File: src/rtl/soc_pkg.sv
// -----------------------------------------------------------------------------
// soc_pkg
// Shared types and constants for the SoC memory arbiter.
//   arb_state_t     : arbiter sequencer states
//   arb_req_t       : requester identity (fetch port / load-store port)
//   MEM_LATENCY_MAX : largest supported memory read latency
//   LAT_CNT_W       : width of the latency down-counter
// -----------------------------------------------------------------------------
package soc_pkg;

    typedef enum logic [1:0] {
        IDLE   = 2'd0,
        ACCESS = 2'd1,
        WAIT   = 2'd2,
        RESP   = 2'd3
    } arb_state_t;

    typedef enum logic {
        REQ_IF = 1'b0,
        REQ_D  = 1'b1
    } arb_req_t;

    localparam int MEM_LATENCY_MAX = 4;
    localparam int LAT_CNT_W       = $clog2(MEM_LATENCY_MAX);

endpackage : soc_pkg

File: src/rtl/mem_arb_grant.sv
// -----------------------------------------------------------------------------
// mem_arb_grant
// Combinational winner select between the fetch and load/store requesters.
// Build option MEM_ARB_RR_EN:
//   defined   : round-robin; a last-grant register picks the requester that
//               was not granted most recently when both are valid. It resets
//               to "data" so the first contested grant goes to fetch.
//   undefined : fixed priority, data wins over fetch; no state at all.
// Ports:
//   clk, reset  : clock / async active-high reset (round-robin build only)
//   accept      : a handshake completes this cycle (round-robin build only)
//   if_valid    : fetch request valid
//   d_valid     : load/store request valid
//   winner      : selected requester (meaningful only when a valid is high)
// -----------------------------------------------------------------------------
module mem_arb_grant
    import soc_pkg::*;
(
`ifdef MEM_ARB_RR_EN
    input  logic     clk,
    input  logic     reset,
    input  logic     accept,
`endif
    input  logic     if_valid,
    input  logic     d_valid,
    output arb_req_t winner
);

`ifdef MEM_ARB_RR_EN
    arb_req_t last_q;
    arb_req_t last_d;

    // NOTE: sequential state uses non-blocking assignments so every flop
    // samples the pre-edge value of its neighbours.
    always_ff @(posedge clk or posedge reset) begin
        if (reset) begin
            last_q <= REQ_D;
        end else begin
            last_q <= last_d;
        end
    end

    // NOTE: every combinational output gets a default first, so no path
    // through the block can leave a value unassigned and infer a latch.
    always_comb begin
        winner = REQ_D;
        if (if_valid && d_valid) begin
            winner = (last_q == REQ_D) ? REQ_IF : REQ_D;
        end else if (if_valid) begin
            winner = REQ_IF;
        end
        last_d = accept ? winner : last_q;
    end
`else
    always_comb begin
        winner = REQ_D;
        if (if_valid && !d_valid) begin
            winner = REQ_IF;
        end
    end
`endif

endmodule : mem_arb_grant

File: src/rtl/mem_arbiter.sv
// -----------------------------------------------------------------------------
// mem_arbiter
// Shares one single-port instruction/data memory between the CPU fetch port
// and the load/store port. One transaction in flight: IDLE accepts a request,
// ACCESS drives the memory for one enable cycle, WAIT counts out the memory
// latency and captures read data, RESP pulses the winner's response.
// Build option MEM_ARB_RR_EN selects round-robin instead of data-over-fetch
// priority (see mem_arb_grant).
// Parameters: ADDR_W, DATA_W, MEM_LATENCY (1..MEM_LATENCY_MAX)
// Ports:
//   clk, reset                   : clock, async active-high reset
//   if_req_valid/_ready, if_addr : fetch request handshake
//   if_rsp_valid, if_rdata       : fetch response pulse and held data
//   d_req_valid/_ready, d_addr,
//   d_we, d_wstrb, d_wdata       : load/store request handshake
//   d_rsp_valid, d_rdata         : load/store response pulse and held data
//   mem_en, mem_we, mem_wstrb,
//   mem_addr, mem_wdata          : memory command, non-zero only in ACCESS
//   mem_rdata                    : memory read data, MEM_LATENCY after mem_en
// Readys are combinational; every other output is registered.
// -----------------------------------------------------------------------------
module mem_arbiter
    import soc_pkg::*;
#(
    parameter int ADDR_W      = 32,
    parameter int DATA_W      = 32,
    parameter int MEM_LATENCY = 1
) (
    input  logic                clk,
    input  logic                reset,

    input  logic                if_req_valid,
    output logic                if_req_ready,
    input  logic [ADDR_W-1:0]   if_addr,
    output logic                if_rsp_valid,
    output logic [DATA_W-1:0]   if_rdata,

    input  logic                d_req_valid,
    output logic                d_req_ready,
    input  logic [ADDR_W-1:0]   d_addr,
    input  logic                d_we,
    input  logic [DATA_W/8-1:0] d_wstrb,
    input  logic [DATA_W-1:0]   d_wdata,
    output logic                d_rsp_valid,
    output logic [DATA_W-1:0]   d_rdata,

    output logic                mem_en,
    output logic                mem_we,
    output logic [DATA_W/8-1:0] mem_wstrb,
    output logic [ADDR_W-1:0]   mem_addr,
    output logic [DATA_W-1:0]   mem_wdata,
    input  logic [DATA_W-1:0]   mem_rdata
);

    localparam int STRB_W = DATA_W / 8;

    arb_state_t             state_q,      state_d;
    logic [LAT_CNT_W-1:0]   cnt_q,        cnt_d;
    arb_req_t               owner_q,      owner_d;
    logic                   ready_en_q;
    logic                   mem_en_q,     mem_en_d;
    logic                   mem_we_q,     mem_we_d;
    logic [STRB_W-1:0]      mem_wstrb_q,  mem_wstrb_d;
    logic [ADDR_W-1:0]      mem_addr_q,   mem_addr_d;
    logic [DATA_W-1:0]      mem_wdata_q,  mem_wdata_d;
    logic                   if_rsp_q,     if_rsp_d;
    logic                   d_rsp_q,      d_rsp_d;
    logic [DATA_W-1:0]      if_rdata_q,   if_rdata_d;
    logic [DATA_W-1:0]      d_rdata_q,    d_rdata_d;

    arb_req_t               winner;
    logic                   accept;

    mem_arb_grant u_grant (
`ifdef MEM_ARB_RR_EN
        .clk      (clk),
        .reset    (reset),
        .accept   (accept),
`endif
        .if_valid (if_req_valid),
        .d_valid  (d_req_valid),
        .winner   (winner)
    );

    // Readys stay low on the first cycle after reset release; ready_en_q
    // only rises at the first clock edge that sees reset low.
    always_comb begin
        if_req_ready = 1'b0;
        d_req_ready  = 1'b0;
        if (state_q == IDLE && ready_en_q) begin
            if_req_ready = if_req_valid && (winner == REQ_IF);
            d_req_ready  = d_req_valid  && (winner == REQ_D);
        end
        accept = (if_req_valid && if_req_ready) || (d_req_valid && d_req_ready);
    end

    // The mem_* registers double as the latched request: they load on
    // acceptance and clear on every other edge, so they are non-zero only in
    // ACCESS, which lasts exactly one cycle.
    always_comb begin
        state_d     = state_q;
        cnt_d       = cnt_q;
        owner_d     = owner_q;
        mem_en_d    = 1'b0;
        mem_we_d    = 1'b0;
        mem_wstrb_d = '0;
        mem_addr_d  = '0;
        mem_wdata_d = '0;
        if_rsp_d    = 1'b0;
        d_rsp_d     = 1'b0;
        if_rdata_d  = if_rdata_q;
        d_rdata_d   = d_rdata_q;

        unique case (state_q)
            IDLE: begin
                if (accept) begin
                    owner_d  = winner;
                    state_d  = ACCESS;
                    mem_en_d = 1'b1;
                    if (winner == REQ_D) begin
                        mem_we_d    = d_we;
                        mem_wstrb_d = d_wstrb;
                        mem_addr_d  = d_addr;
                        mem_wdata_d = d_wdata;
                    end else begin
                        mem_addr_d  = if_addr;
                    end
                end
            end
            ACCESS: begin
                cnt_d   = LAT_CNT_W'(MEM_LATENCY - 1);
                state_d = WAIT;
            end
            WAIT: begin
                if (cnt_q == '0) begin
                    state_d = RESP;
                    if (owner_q == REQ_IF) begin
                        if_rsp_d   = 1'b1;
                        if_rdata_d = mem_rdata;
                    end else begin
                        d_rsp_d    = 1'b1;
                        d_rdata_d  = mem_rdata;
                    end
                end else begin
                    cnt_d = cnt_q - 1'b1;
                end
            end
            RESP: begin
                state_d = IDLE;
            end
            default: begin
                state_d = IDLE;
            end
        endcase
    end

    // NOTE: only control and output registers need reset; there is no
    // storage array here, and an aborted transaction is simply dropped.
    always_ff @(posedge clk or posedge reset) begin
        if (reset) begin
            state_q     <= IDLE;
            cnt_q       <= '0;
            owner_q     <= REQ_IF;
            ready_en_q  <= 1'b0;
            mem_en_q    <= 1'b0;
            mem_we_q    <= 1'b0;
            mem_wstrb_q <= '0;
            mem_addr_q  <= '0;
            mem_wdata_q <= '0;
            if_rsp_q    <= 1'b0;
            d_rsp_q     <= 1'b0;
            if_rdata_q  <= '0;
            d_rdata_q   <= '0;
        end else begin
            state_q     <= state_d;
            cnt_q       <= cnt_d;
            owner_q     <= owner_d;
            ready_en_q  <= 1'b1;
            mem_en_q    <= mem_en_d;
            mem_we_q    <= mem_we_d;
            mem_wstrb_q <= mem_wstrb_d;
            mem_addr_q  <= mem_addr_d;
            mem_wdata_q <= mem_wdata_d;
            if_rsp_q    <= if_rsp_d;
            d_rsp_q     <= d_rsp_d;
            if_rdata_q  <= if_rdata_d;
            d_rdata_q   <= d_rdata_d;
        end
    end

    assign mem_en       = mem_en_q;
    assign mem_we       = mem_we_q;
    assign mem_wstrb    = mem_wstrb_q;
    assign mem_addr     = mem_addr_q;
    assign mem_wdata    = mem_wdata_q;
    assign if_rsp_valid = if_rsp_q;
    assign if_rdata     = if_rdata_q;
    assign d_rsp_valid  = d_rsp_q;
    assign d_rdata      = d_rdata_q;

endmodule : mem_arbiter
File: config.mk
export PLATFORM = asap7
export DESIGN_NAME = mem_arbiter
export DESIGN_NICKNAME = d
export VERILOG_FILES = /design/src/rtl/soc_pkg.sv /design/src/rtl/mem_arb_grant.sv /design/src/rtl/mem_arbiter.sv
export SDC_FILE = /design/constraint.sdc
export NUM_CORES = 1
export LEC_CHECK = 0
export BUFFER_PORTS_ARGS = -buffer_cell BUFx2_ASAP7_75t_R
export CORE_ASPECT_RATIO = 1.1
export CORE_MARGIN = 1
export CORE_UTILIZATION = 45
export CORNER = BC
export CTS_CLUSTER_SIZE = 8
export DETAILED_ROUTE_END_ITERATION = 16
export HOLD_SLACK_MARGIN = 10.0
export PLACE_DENSITY = 0.74
export SLEW_MARGIN = 25
export SYNTH_ARGS = -nofsm -noshare
export SYNTH_HDL_FRONTEND = slang
export SYNTH_SLANG_ARGS = --single-unit
File: constraint.sdc
# times in ps, capacitances in fF
create_clock -name clk -period 370 [get_ports clk]
set_input_delay 18.5 -clock clk [delete_from_list [all_inputs] [get_ports clk]]
set_output_delay 18.5 -clock clk [all_outputs]
set_load 2 [all_outputs]
==> results.json, run 1 <==
{
  "status": "completed",
  "regToRegSetupSlack_ps": 126,
  "hold_violations": 0,
  "rsz0062_at_grt": "false",
  "pwr-share-clk": 0.234,
  "cp_max_fo": 39,
  "row_count": 55,
  "seq_area_frac_synth": 0.5742,
  "synth.ff_latch_count": 142,
  "drive_gt1_frac": 0.6282,
  "ys.flop_type": "DFFASRHQNx1",
  "drt-initial-drc-count": 288,
  "p_seq_frac": 0.317,
  "synthArstFlopShare": 1.000,
  "wl_per_cell_um": 1.973,
  "internal_power_mw": 1.653,
  "clock_latency_ps": 61,
  "critPathLaunch": "state_q[0]$_DFFE_PP0P_",
  "syn_avg_cell_area_sq_um": 0.1517,
  "fin_crit_ps": 294.2,
  "path_clk_slew_ps": 11,
  "yosys_warnings": 1,
  "reg2reg_depth": 3,
  "syn_to_final_growth_pct": 64.37,
  "maxCapViolCount": 0,
  "postCtsSetupBuffers": 0,
  "ys_top_cells_by_area": "DFFASRHQNx1, OA21x2, OR5x1",
  "m3_length_um": 1588,
  "grt-ovfl-total": 0,
  "dieArea_sq_um": 270.1,
  "antennaDiodeCount": 0,
  "htreeDepth": 4,
  "syn_area_sq_um": 93.75,
  "finClkSkew_ps": 3.383,
  "setup_violations": 0,
  "numCtsBuffers": 17,
  "ir_drop_uv": 5161,
  "cts.sinks": 142,
  "hold_class": "primary input to flip-flop",
  "grt_pass1_vias": 8158,
  "start_util": 0.4603,
  "path_class": "flip-flop to output pin",
  "die_x_um": 15.76,
  "synthCells": 618,
  "crit_required_ps": 352,
  "reg2reg_to": "mem_wdata[21]$_DFF_PP0_",
  "n_fill_cell": 872,
  "layout_commonest_cell": "BUFx2",
  "finalNetCount": 1552,
  "p_sw_uw": 888.4,
  "synth_top_area_frac": 0.5742,
  "r2r_start": "state_q[0]$_DFFE_PP0P_",
  "tightest_slew_ps": 199.6,
  "die_h_um": 17.14,
  "swShare": 0.3495,
  "drt-total-wl_um": 3035,
  "clockBufferDepth": 2,
  "dr.pass1.iters": 4,
  "power_density_nw_per_um2": 16490,
  "grt_pass1_wl_um": 4053,
  "synth_cell_type_count": 25,
  "wl_m2_um": 823,
  "grt.total_usage": 0.1177,
  "cts_tree": "built",
  "grt_max_degree": 72,
  "slew_viol_final": 0,
  "cts_root_buf": "BUFx4",
  "gp_congestion": 0.5542,
  "worst_slack_ps": 75.81,
  "core_sq_um": 203.7,
  "drtAntennaViolNets": 0,
  "top_layer_used": "M7",
  "cp.arrival_ps": 276,
  "pwr-share-comb": 0.449,
  "pre_cts_slack_ps": 137.8,
  "synth_top_cell_by_area": "DFFASRHQNx1",
  "finalCritPeriodShare": 0.7951,
  "post-route-drc-count": 0,
  "relSlewSlack": 0.3764,
  "cp-endpoint": "d_req_ready",
  "place_hpwl_um": 1580,
  "end_kind": "output pin",
  "vias": 9509,
  "setup_tns_ps": 0,
  "start_kind": "flip-flop",
  "io_buffers": 274,
  "clock.fmax_mhz": 3399,
  "leakage_nw": 77.04,
  "ios": 275,
  "final_cell_mix": "BUFx2, TIEHIx1, INVx1, DFFASRHQNx1, OA21x2",
  "viasPerCell": 6.183,
  "wl_m4_um": 405
}
[state kept, by name, indices dropped and copies added, names as in the netlist]
signal        count
d_rdata          32
if_rdata         32
mem_addr         32
mem_wdata        32
mem_wstrb         4
cnt_q             2
state_q           2
d_rsp_valid       1
if_rsp_valid      1
mem_en            1
mem_we            1
owner_q           1
ready_en_q        1
[synth_stat cells, drive strengths merged (2+ instances only)]
cell type    n
AND2        37
AND3        32
AND4         2
AND5         3
AO21         2
BUF         53
DFFASRHQN  142
INV        144
NOR2         2
OA21       129
OR2          2
OR5         64
[layer usage]
metal  vias up  track usage
M1        3492            -
M2        4873       0.2155
M3         934       0.2525
M4         206      0.06082
M5           2      0.04723
M6           2            0
M7           -            0
[critical path, cell delays in order, from the launching register on]
cell         delay, ps
DFFASRHQNx1         68
AND4x1              99
BUFx2               35
[per-stage QoR]
stage | hold slack (ps) | power, mW | area, sq um | instances | utilization
3_3_place_gp | 32.66 | 1.824 | 119.1 | 1098 | 0.5847
3_5_place_dp | 32.78 | 1.832 | 119.1 | 1098 | 0.5847
5_1_grt | 10.16 | 2.615 | 154.1 | 1538 | 0.7566
6_report | 11.17 | 2.542 | 154.1 | 1538 | 0.7566
4_1_cts | -19.89 | 2.485 | 140.9 | 1357 | 0.6918
2_1_floorplan | 20.77 | 1.624 | 99.96 | 760 | -
[what timing repair did]
item | CTS | global route
hold buffers | 227 | 181
setup endpoints to repair | 0 | 0
resized for setup | 0 | 0
hold endpoints to repair | 179 | 133
[power by group through the flow]
stage          Combinational [mW]  Sequential (mW)  Clock, mW
2_1_floorplan               0.811            0.812          0
3_3_place_gp                 1.01            0.814          0
3_5_place_dp                 1.02            0.815          0
4_1_cts                      1.09            0.805      0.595
5_1_grt                      1.19            0.814      0.612
6_report                     1.14            0.806      0.594
[layout make-up]
| type | count | area [sq um] | area share |
|---|---|---|---|
| multi-input cells | 278 | 28.81 | 0.1870 |
| tie cells | 143 | 6.255 | 0.04059 |
| clock buffers | 22 | 4.374 | 0.02838 |
| inverters | 144 | 6.342 | 0.04116 |
| flip-flops and latches | 142 | 53.83 | 0.3493 |
| well taps | 110 | 3.208 | 0.02082 |
| repair buffers | 689 | 50.39 | 0.3270 |
| clock inverters | 10 | 0.8894 | 0.005772 |
[worst min path at each step]
stage	start	endpoint	slack [ps]	cells after the start
after global placement	d_wdata[22]	mem_wdata[22]$_DFF_PP0_	33	2
final	mem_rdata[25]	d_rdata[25]$_DFFE_PP0P_	11	4
after floorplan	d_wdata[10]	mem_wdata[10]$_DFF_PP0_	21	1
after detailed placement	d_wdata[14]	mem_wdata[14]$_DFF_PP0_	33	2
after global routing	mem_rdata[25]	d_rdata[25]$_DFFE_PP0P_	10	4
after CTS	d_addr[26]	mem_addr[26]$_DFF_PP0_	-20	3
[logic make-up after synthesis]
| group | after synthesis | synth area share |
|---|---|---|
| and+or+nand+nor | 144 | 0.1602 |
| buffers and inverters | 197 | 0.1180 |
| xor gates and xnor gates | 1 | 0.001711 |
| AOI/OAI and AO/OA | 133 | 0.1454 |
| other | 1 | 0.0004666 |
| DFF | 142 | 0.5742 |
Note: power is estimated with default switching activity, not from simulation.
==> run 2: changes to the inputs <==
--- a/config.mk
+++ b/config.mk
@@ -5,6 +5,7 @@
 export SDC_FILE = /design/constraint.sdc
 export NUM_CORES = 1
 export LEC_CHECK = 0
+export ABC_AREA = 1
 export BUFFER_PORTS_ARGS = -buffer_cell BUFx2_ASAP7_75t_R
 export CORE_ASPECT_RATIO = 1.1
 export CORE_MARGIN = 1
@@ -13,7 +14,7 @@
 export CTS_CLUSTER_SIZE = 8
 export DETAILED_ROUTE_END_ITERATION = 16
 export HOLD_SLACK_MARGIN = 10.0
-export PLACE_DENSITY = 0.74
+export PLACE_DENSITY = 0.72
 export SLEW_MARGIN = 25
 export SYNTH_ARGS = -nofsm -noshare
 export SYNTH_HDL_FRONTEND = slang
==> constraint.sdc (replaced) <==
# times in ps, capacitances in fF
create_clock -name clk -period 290 [get_ports clk]
set_input_delay 14.5 -clock clk [delete_from_list [all_inputs] [get_ports clk]]
set_output_delay 14.5 -clock clk [all_outputs]
set_load 2 [all_outputs]
==> results.json, run 2 <==
{
  "clock.fmax_mhz": 3568,
  "path_clk_slew_ps": 16,
  "viasPerCell": 5.907,
  "p_sw_mw": 1.681,
  "die_x_um": 16.83,
  "fin_crit_ps": 280.3,
  "row_count": 60,
  "yosysMostFrequentCell": "INVx1",
  "place_hpwl_um": 1703,
  "finClkSkew_ps": 3.745,
  "grt_max_degree": 67,
  "ir_drop_uv": 8892,
  "maxCapViolCount": 0,
  "final_cells": 1806,
  "cp_cell_sequence": "NAND2x1, NOR2x2, BUFx3, NAND2x1, INVx1, BUFx2",
  "rsz0062_at_grt": "false",
  "critPathLaunch": "state_q[1]$_DFFE_PP0P_",
  "synth_top_cell_by_area": "DFFASRHQNx1",
  "start_util": 0.4542,
  "syn_to_final_growth_pct": 66.84,
  "end_kind": "output pin",
  "synthArstFlopShare": 1.000,
  "placed_area_sq_um": 134.2,
  "ios": 275,
  "path_class": "flip-flop to output pin",
  "finalNetCount": 1810,
  "final_cell_mix": "BUFx2, INVx1, TIEHIx1, DFFASRHQNx1, OAI21x1",
  "die_h_um": 18.31,
  "slowest_delay_ps": 58,
  "yosys_warnings": 1,
  "crit_required_ps": 276,
  "wl_per_cell_um": 1.957,
  "dr.pass1.iters": 4,
  "total_power_mw": 3.804,
  "final_area_sq_um": 181.6,
  "synth.ff_latch_count": 142,
  "hold_class": "primary input to flip-flop",
  "setup_tns_ps": 0,
  "grt-ovfl-total": 0,
  "io_buffers": 274,
  "layout_commonest_cell": "BUFx2",
  "cts_resized": 0,
  "cp_max_fo": 24,
  "ys_top_cells_by_area": "DFFASRHQNx1, NAND3x1, INVx1",
  "violations": "negative hold slack",
  "dieArea_sq_um": 308.2,
  "yosys.area_share.simple": 0.2392,
  "postCtsSetupBuffers": 0,
  "syn_avg_cell_area_sq_um": 0.1516,
  "gp_congestion": 0.5383,
  "cp.arrival_ps": 266,
  "htreeDepth": 4,
  "cts_root_buf": "BUFx4",
  "status": "finished with violations",
  "grt_pass1_wl_um": 4232,
  "hold_violations": 19,
  "grt_pass1_vias": 8590,
  "seq_area_frac_synth": 0.4944,
  "synth_compound_area_frac": 0.1339,
  "synth_common_cells": "INVx1, DFFASRHQNx1, OAI21x1",
  "synth_comb_area_leader": "simple AND/OR/NAND/NOR gates",
  "slew_viol_final": 0,
  "core_sq_um": 239.7,
  "relSlewSlack": 0.3416,
  "utilization": 0.7578,
  "swShare": 0.4419,
  "internal_power_mw": 2.122,
  "slowest_stage": "DFFASRHQNx1",
  "cpMostUsedCell": "NAND2x1",
  "reg2reg_depth": 6,
  "r2r_start": "state_q[0]$_DFFE_PP0P_",
  "cts_tree": "built",
  "cts.sinks": 142,
  "leakage_nw": 92.21,
  "numCtsBuffers": 17,
  "vias": 10670,
  "start_kind": "flip-flop",
  "hold_ws_ps": -4.089,
  "grt.total_usage": 0.1057,
  "drtAntennaViolNets": 0,
  "setup_violations": 0,
  "cp-endpoint": "d_req_ready",
  "regToRegSetupSlack_ps": 45,
  "p_seq_frac": 0.260,
  "post-route-drc-count": 0,
  "antennaDiodeCount": 0,
  "synthCells": 718,
  "drt-total-wl_um": 3534,
  "dpl.cell_count": 1219,
  "tightest_slew_ps": 210.7,
  "synth_xor_area_frac": 0,
  "drt-initial-drc-count": 191,
  "synth_top_area_frac": 0.4944,
  "synth-adder-area-share": 0,
  "n_fill_cell": 925,
  "power_density_nw_per_um2": 20940,
  "drive_gt1_frac": 0.5516,
  "clockBufferDepth": 2,
  "finalCritPeriodShare": 0.9665,
  "ys.flop_type": "DFFASRHQNx1",
  "clock_latency_ps": 62,
  "pwr-share-comb": 0.543,
  "synth_cell_type_count": 23,
  "pwr-share-clk": 0.197,
  "reg2reg_to": "mem_addr[8]$_DFF_PP0_",
  "syn_area_sq_um": 108.9
}
run 2: cell count changes in the layout (fill, tap and decap cells not counted), sizes merged, moves of 34 or more:
cell / delta
BUF: +151
AOI21: +34
OA21: -129
OR5: -64
NAND3: +64
AND2: -35
NAND2: +103
OAI21: +65
run 2: layout make-up:
| cell class | count | area [sq um] | share of cell area |
|---|---|---|---|
| Timing Repair Buffer | 845 | 62.59 | 0.3446 |
| Sequential cell | 142 | 53.83 | 0.2964 |
| Multi-Input combinational cell | 346 | 40.62 | 0.2236 |
| Inverter | 178 | 7.902 | 0.04351 |
| Tie cell | 143 | 6.255 | 0.03444 |
| Clock inverter | 15 | 3.572 | 0.01967 |
| Tap cell | 120 | 3.499 | 0.01926 |
| Clock buffer | 17 | 3.368 | 0.01854 |
run 2: metal layers:
| layer | vias to the layer above | GRT usage | routed length [um] |
|---|---|---|---|
| M3 | 937 | 0.2140 | 1900 |
| M1 | 3938 | - | - |
| M4 | 205 | 0.05936 | 465 |
| M6 | 0 | 0 | 4 |
| M7 | - | 0 | 0 |
| M2 | 5586 | 0.2083 | 977 |
| M5 | 2 | 0.03915 | 187 |
run 2: logic make-up after synthesis:
family                 Yosys count
other                            1
AND/OR/NAND/NOR                213
buffers and inverters          229
flip-flops                     142
AO/OA/AOI/OAI                  133
run 2: worst min-delay path by stage:
stage	end	startpoint	slack, ps	depth (start not counted)
floorplan	mem_wdata[0]$_DFF_PP0_	d_wdata[0]	14	1
global placement	mem_wdata[30]$_DFF_PP0_	d_wdata[30]	26	2
detailed placement	mem_wdata[30]$_DFF_PP0_	d_wdata[30]	27	2
CTS	if_rdata[18]$_DFFE_PP0P_	mem_rdata[18]	-31	3
global route	mem_wdata[28]$_DFF_PP0_	d_wdata[28]	-5	5
finish	mem_wdata[21]$_DFF_PP0_	d_wdata[21]	-4	5
run 2: what timing repair did:
action	4_1_cts	5_1_grt
hold buffers	253	302
endpoints found under the setup margin	0	0
endpoints found under the hold margin	185	181
run 2: worst max-delay path: cells and delay by family, from the launching register on:
family / cells / cell delay, ps
flops: 1 / 58
simple gates: 3 / 77
buf+inv: 3 / 66
run 2: power by group through the flow:
stage | logic (mW) | clock network, mW | registers (mW)
final | 2.06 | 0.749 | 0.991
after global routing | 2.14 | 0.775 | 0.999
after CTS | 1.82 | 0.750 | 0.988
after detailed placement | 1.72 | 0 | 1.00
after global placement | 1.71 | 0 | 0.999
after floorplan | 1.49 | 0 | 0.998
run 2: stage by stage:
| stage | hold WS, ps | setup WS [ps] |
|---|---|---|
| 4_1_cts | -30.86 | 13.15 |
| 6_report | -4.089 | 9.717 |
| 3_3_place_gp | 26.40 | 75.83 |
| 3_5_place_dp | 26.58 | 74.36 |
| 5_1_grt | -5.129 | 2.657 |
| 2_1_floorplan | 14.37 | 10.17 |
==> run 3: changes to the inputs <==
==> constraint.sdc (replaced) <==
# times in ps, capacitances in fF
create_clock -name clk -period 350 [get_ports clk]
set_input_delay 17.5 -clock clk [delete_from_list [all_inputs] [get_ports clk]]
set_output_delay 17.5 -clock clk [all_outputs]
set_load 2 [all_outputs]
==> results.json, run 3 (same netlist as run 2, synthesis figures left out) <==
{
  "die_h_um": 18.31,
  "dieArea_sq_um": 308.2,
  "tightest_slew_ps": 241.3,
  "io_buffers": 274,
  "numCtsBuffers": 17,
  "drt-total-wl_um": 3396,
  "wl_m2_um": 960,
  "slew_viol_final": 0,
  "setup_tns_ps": 0,
  "pwr-share-clk": 0.202,
  "layout_commonest_cell": "BUFx2",
  "path_class": "flip-flop to output pin",
  "setup_violations": 0,
  "violations": "negative hold slack",
  "finalCritPeriodShare": 0.7788,
  "slowest_stage": "DFFASRHQNx1",
  "status": "finished with violations",
  "crit_required_ps": 333,
  "fin_crit_ps": 272.6,
  "pwr-share-comb": 0.537,
  "m3_length_um": 1817,
  "clockBufferDepth": 2,
  "leakage_nw": 91.34,
  "cpMostUsedCell": "NAND2x1",
  "cts_tree": "built",
  "ios": 275,
  "wl_m4_um": 444,
  "cp_max_fo": 39,
  "reg2reg_depth": 6,
  "finalNetCount": 1803,
  "worst_slack_ps": 77.43,
  "clock.fmax_mhz": 3669,
  "cts.sinks": 142,
  "syn_to_final_growth_pct": 66.16,
  "utilization": 0.7547,
  "pre_cts_slack_ps": 124.8,
  "gp_congestion": 0.5468,
  "dr.pass1.iters": 4,
  "cp.arrival_ps": 255,
  "grt_max_degree": 73,
  "row_count": 60,
  "core_sq_um": 239.7,
  "grt.total_usage": 0.1060,
  "hold_ws_ps": -2.321,
  "ir_drop_uv": 8081,
  "place_hpwl_um": 1677,
  "start_util": 0.4542,
  "internal_power_mw": 1.744,
  "die_x_um": 16.83,
  "cts_root_buf": "BUFx4",
  "htreeDepth": 4,
  "vias": 10520,
  "final_cell_mix": "BUFx2, INVx1, TIEHIx1, DFFASRHQNx1, OAI21x1",
  "viasPerCell": 5.846,
  "drt-initial-drc-count": 234,
  "hold_violations": 1,
  "maxCapViolCount": 0,
  "grt-ovfl-total": 0,
  "finClkSkew_ps": 7.343,
  "antennaDiodeCount": 0,
  "wl_per_cell_um": 1.888,
  "relSlewSlack": 0.2460,
  "clock_latency_ps": 66,
  "drtAntennaViolNets": 0,
  "path_clk_slew_ps": 17,
  "slowest_delay_ps": 59,
  "start_kind": "flip-flop",
  "hold_depth": 5,
  "hold_class": "primary input to flip-flop",
  "swShare": 0.4443,
  "power_density_nw_per_um2": 17350,
  "p_seq_frac": 0.262,
  "end_kind": "output pin",
  "grt_pass1_wl_um": 4251,
  "p_sw_mw": 1.394,
  "rsz0062_at_grt": "false",
  "post-route-drc-count": 0,
  "drive_gt1_frac": 0.5497,
  "grt_pass1_vias": 8574,
  "cp_cell_sequence": "NAND2x1, NOR2x2, BUFx3, NAND2x1, INVx1, BUFx2"
}
-- run 3: cell types whose count changed in the layout (fill, tap and decap cells not counted), sizes merged --
cell     before  now
INV         184  183
BUF         862  855
CKINVDC       9   10
-- run 3: critical path, delay by kind of cell, from the launching register on --
kind / cells / cell delay (ps)
AND/OR/NAND/NOR: 3 / 66
flip-flops: 1 / 59
buffers and inverters: 3 / 61
-- run 3: final cells by class --
cell class / count / area [sq um]
inverter: 178 / 7.902
timing repair buffer: 838 / 61.62
tie: 143 / 6.255
tap: 120 / 3.499
clock buffer: 17 / 3.368
multi-input combinational: 346 / 40.62
fill: 894 / 58.80
clock inverter: 15 / 3.805
sequential: 142 / 53.83
-- run 3: metal layers --
metal,share of wire,GRT usage,vias up
M3,0.54,0.2151,865
M7,0,0,-
M5,0.051,0.04109,0
M4,0.13,0.05898,184
M6,0,0,0
M1,-,-,3924
M2,0.28,0.2074,5544
-- run 3: stage by stage --
step | std cells | area [sq um] | total power, mW
3_5_place_dp | 1215 | 133.5 | 2.243
4_1_cts | 1498 | 159.0 | 2.950
6_report | 1799 | 180.9 | 3.138
2_1_floorplan | 860 | 115.1 | 2.060
3_3_place_gp | 1215 | 133.5 | 2.227
5_1_grt | 1799 | 180.9 | 3.231
-- run 3: repair_timing --
action	in CTS	in global routing
setup buffers	0	0
hold buffers	251	301
hold endpoints to repair	204	197
gates resized for setup	0	0
endpoints found under the setup margin	0	0
-- run 3: path summary, 6_finish.rpt --
check | to | start | slack, ps
setup / recovery | d_req_ready | state_q[1]$_DFFE_PP0P_ | 77
hold / removal | mem_wdata[14]$_DFF_PP0_ | d_wdata[14] | -2
setup reg to reg | d_rdata[18]$_DFFE_PP0P_ | owner_q$_DFFE_PP0P_ | 86
hold reg to reg | if_rdata[23]$_DFFE_PP0P_ | if_rdata[23]$_DFFE_PP0P_ | 46
max in group asynchronous | mem_wdata[5]$_DFF_PP0_ | reset | 220
min in group asynchronous | if_rdata[1]$_DFFE_PP0P_ | reset | 20
-- run 3: power by group through the flow --
stage	Sequential, mW	Combinational, mW	Clock [mW]
final	0.821	1.68	0.632
after global routing	0.828	1.75	0.653
after CTS	0.819	1.50	0.634
after detailed placement	0.831	1.41	0
after global placement	0.828	1.40	0
after floorplan	0.827	1.23	0
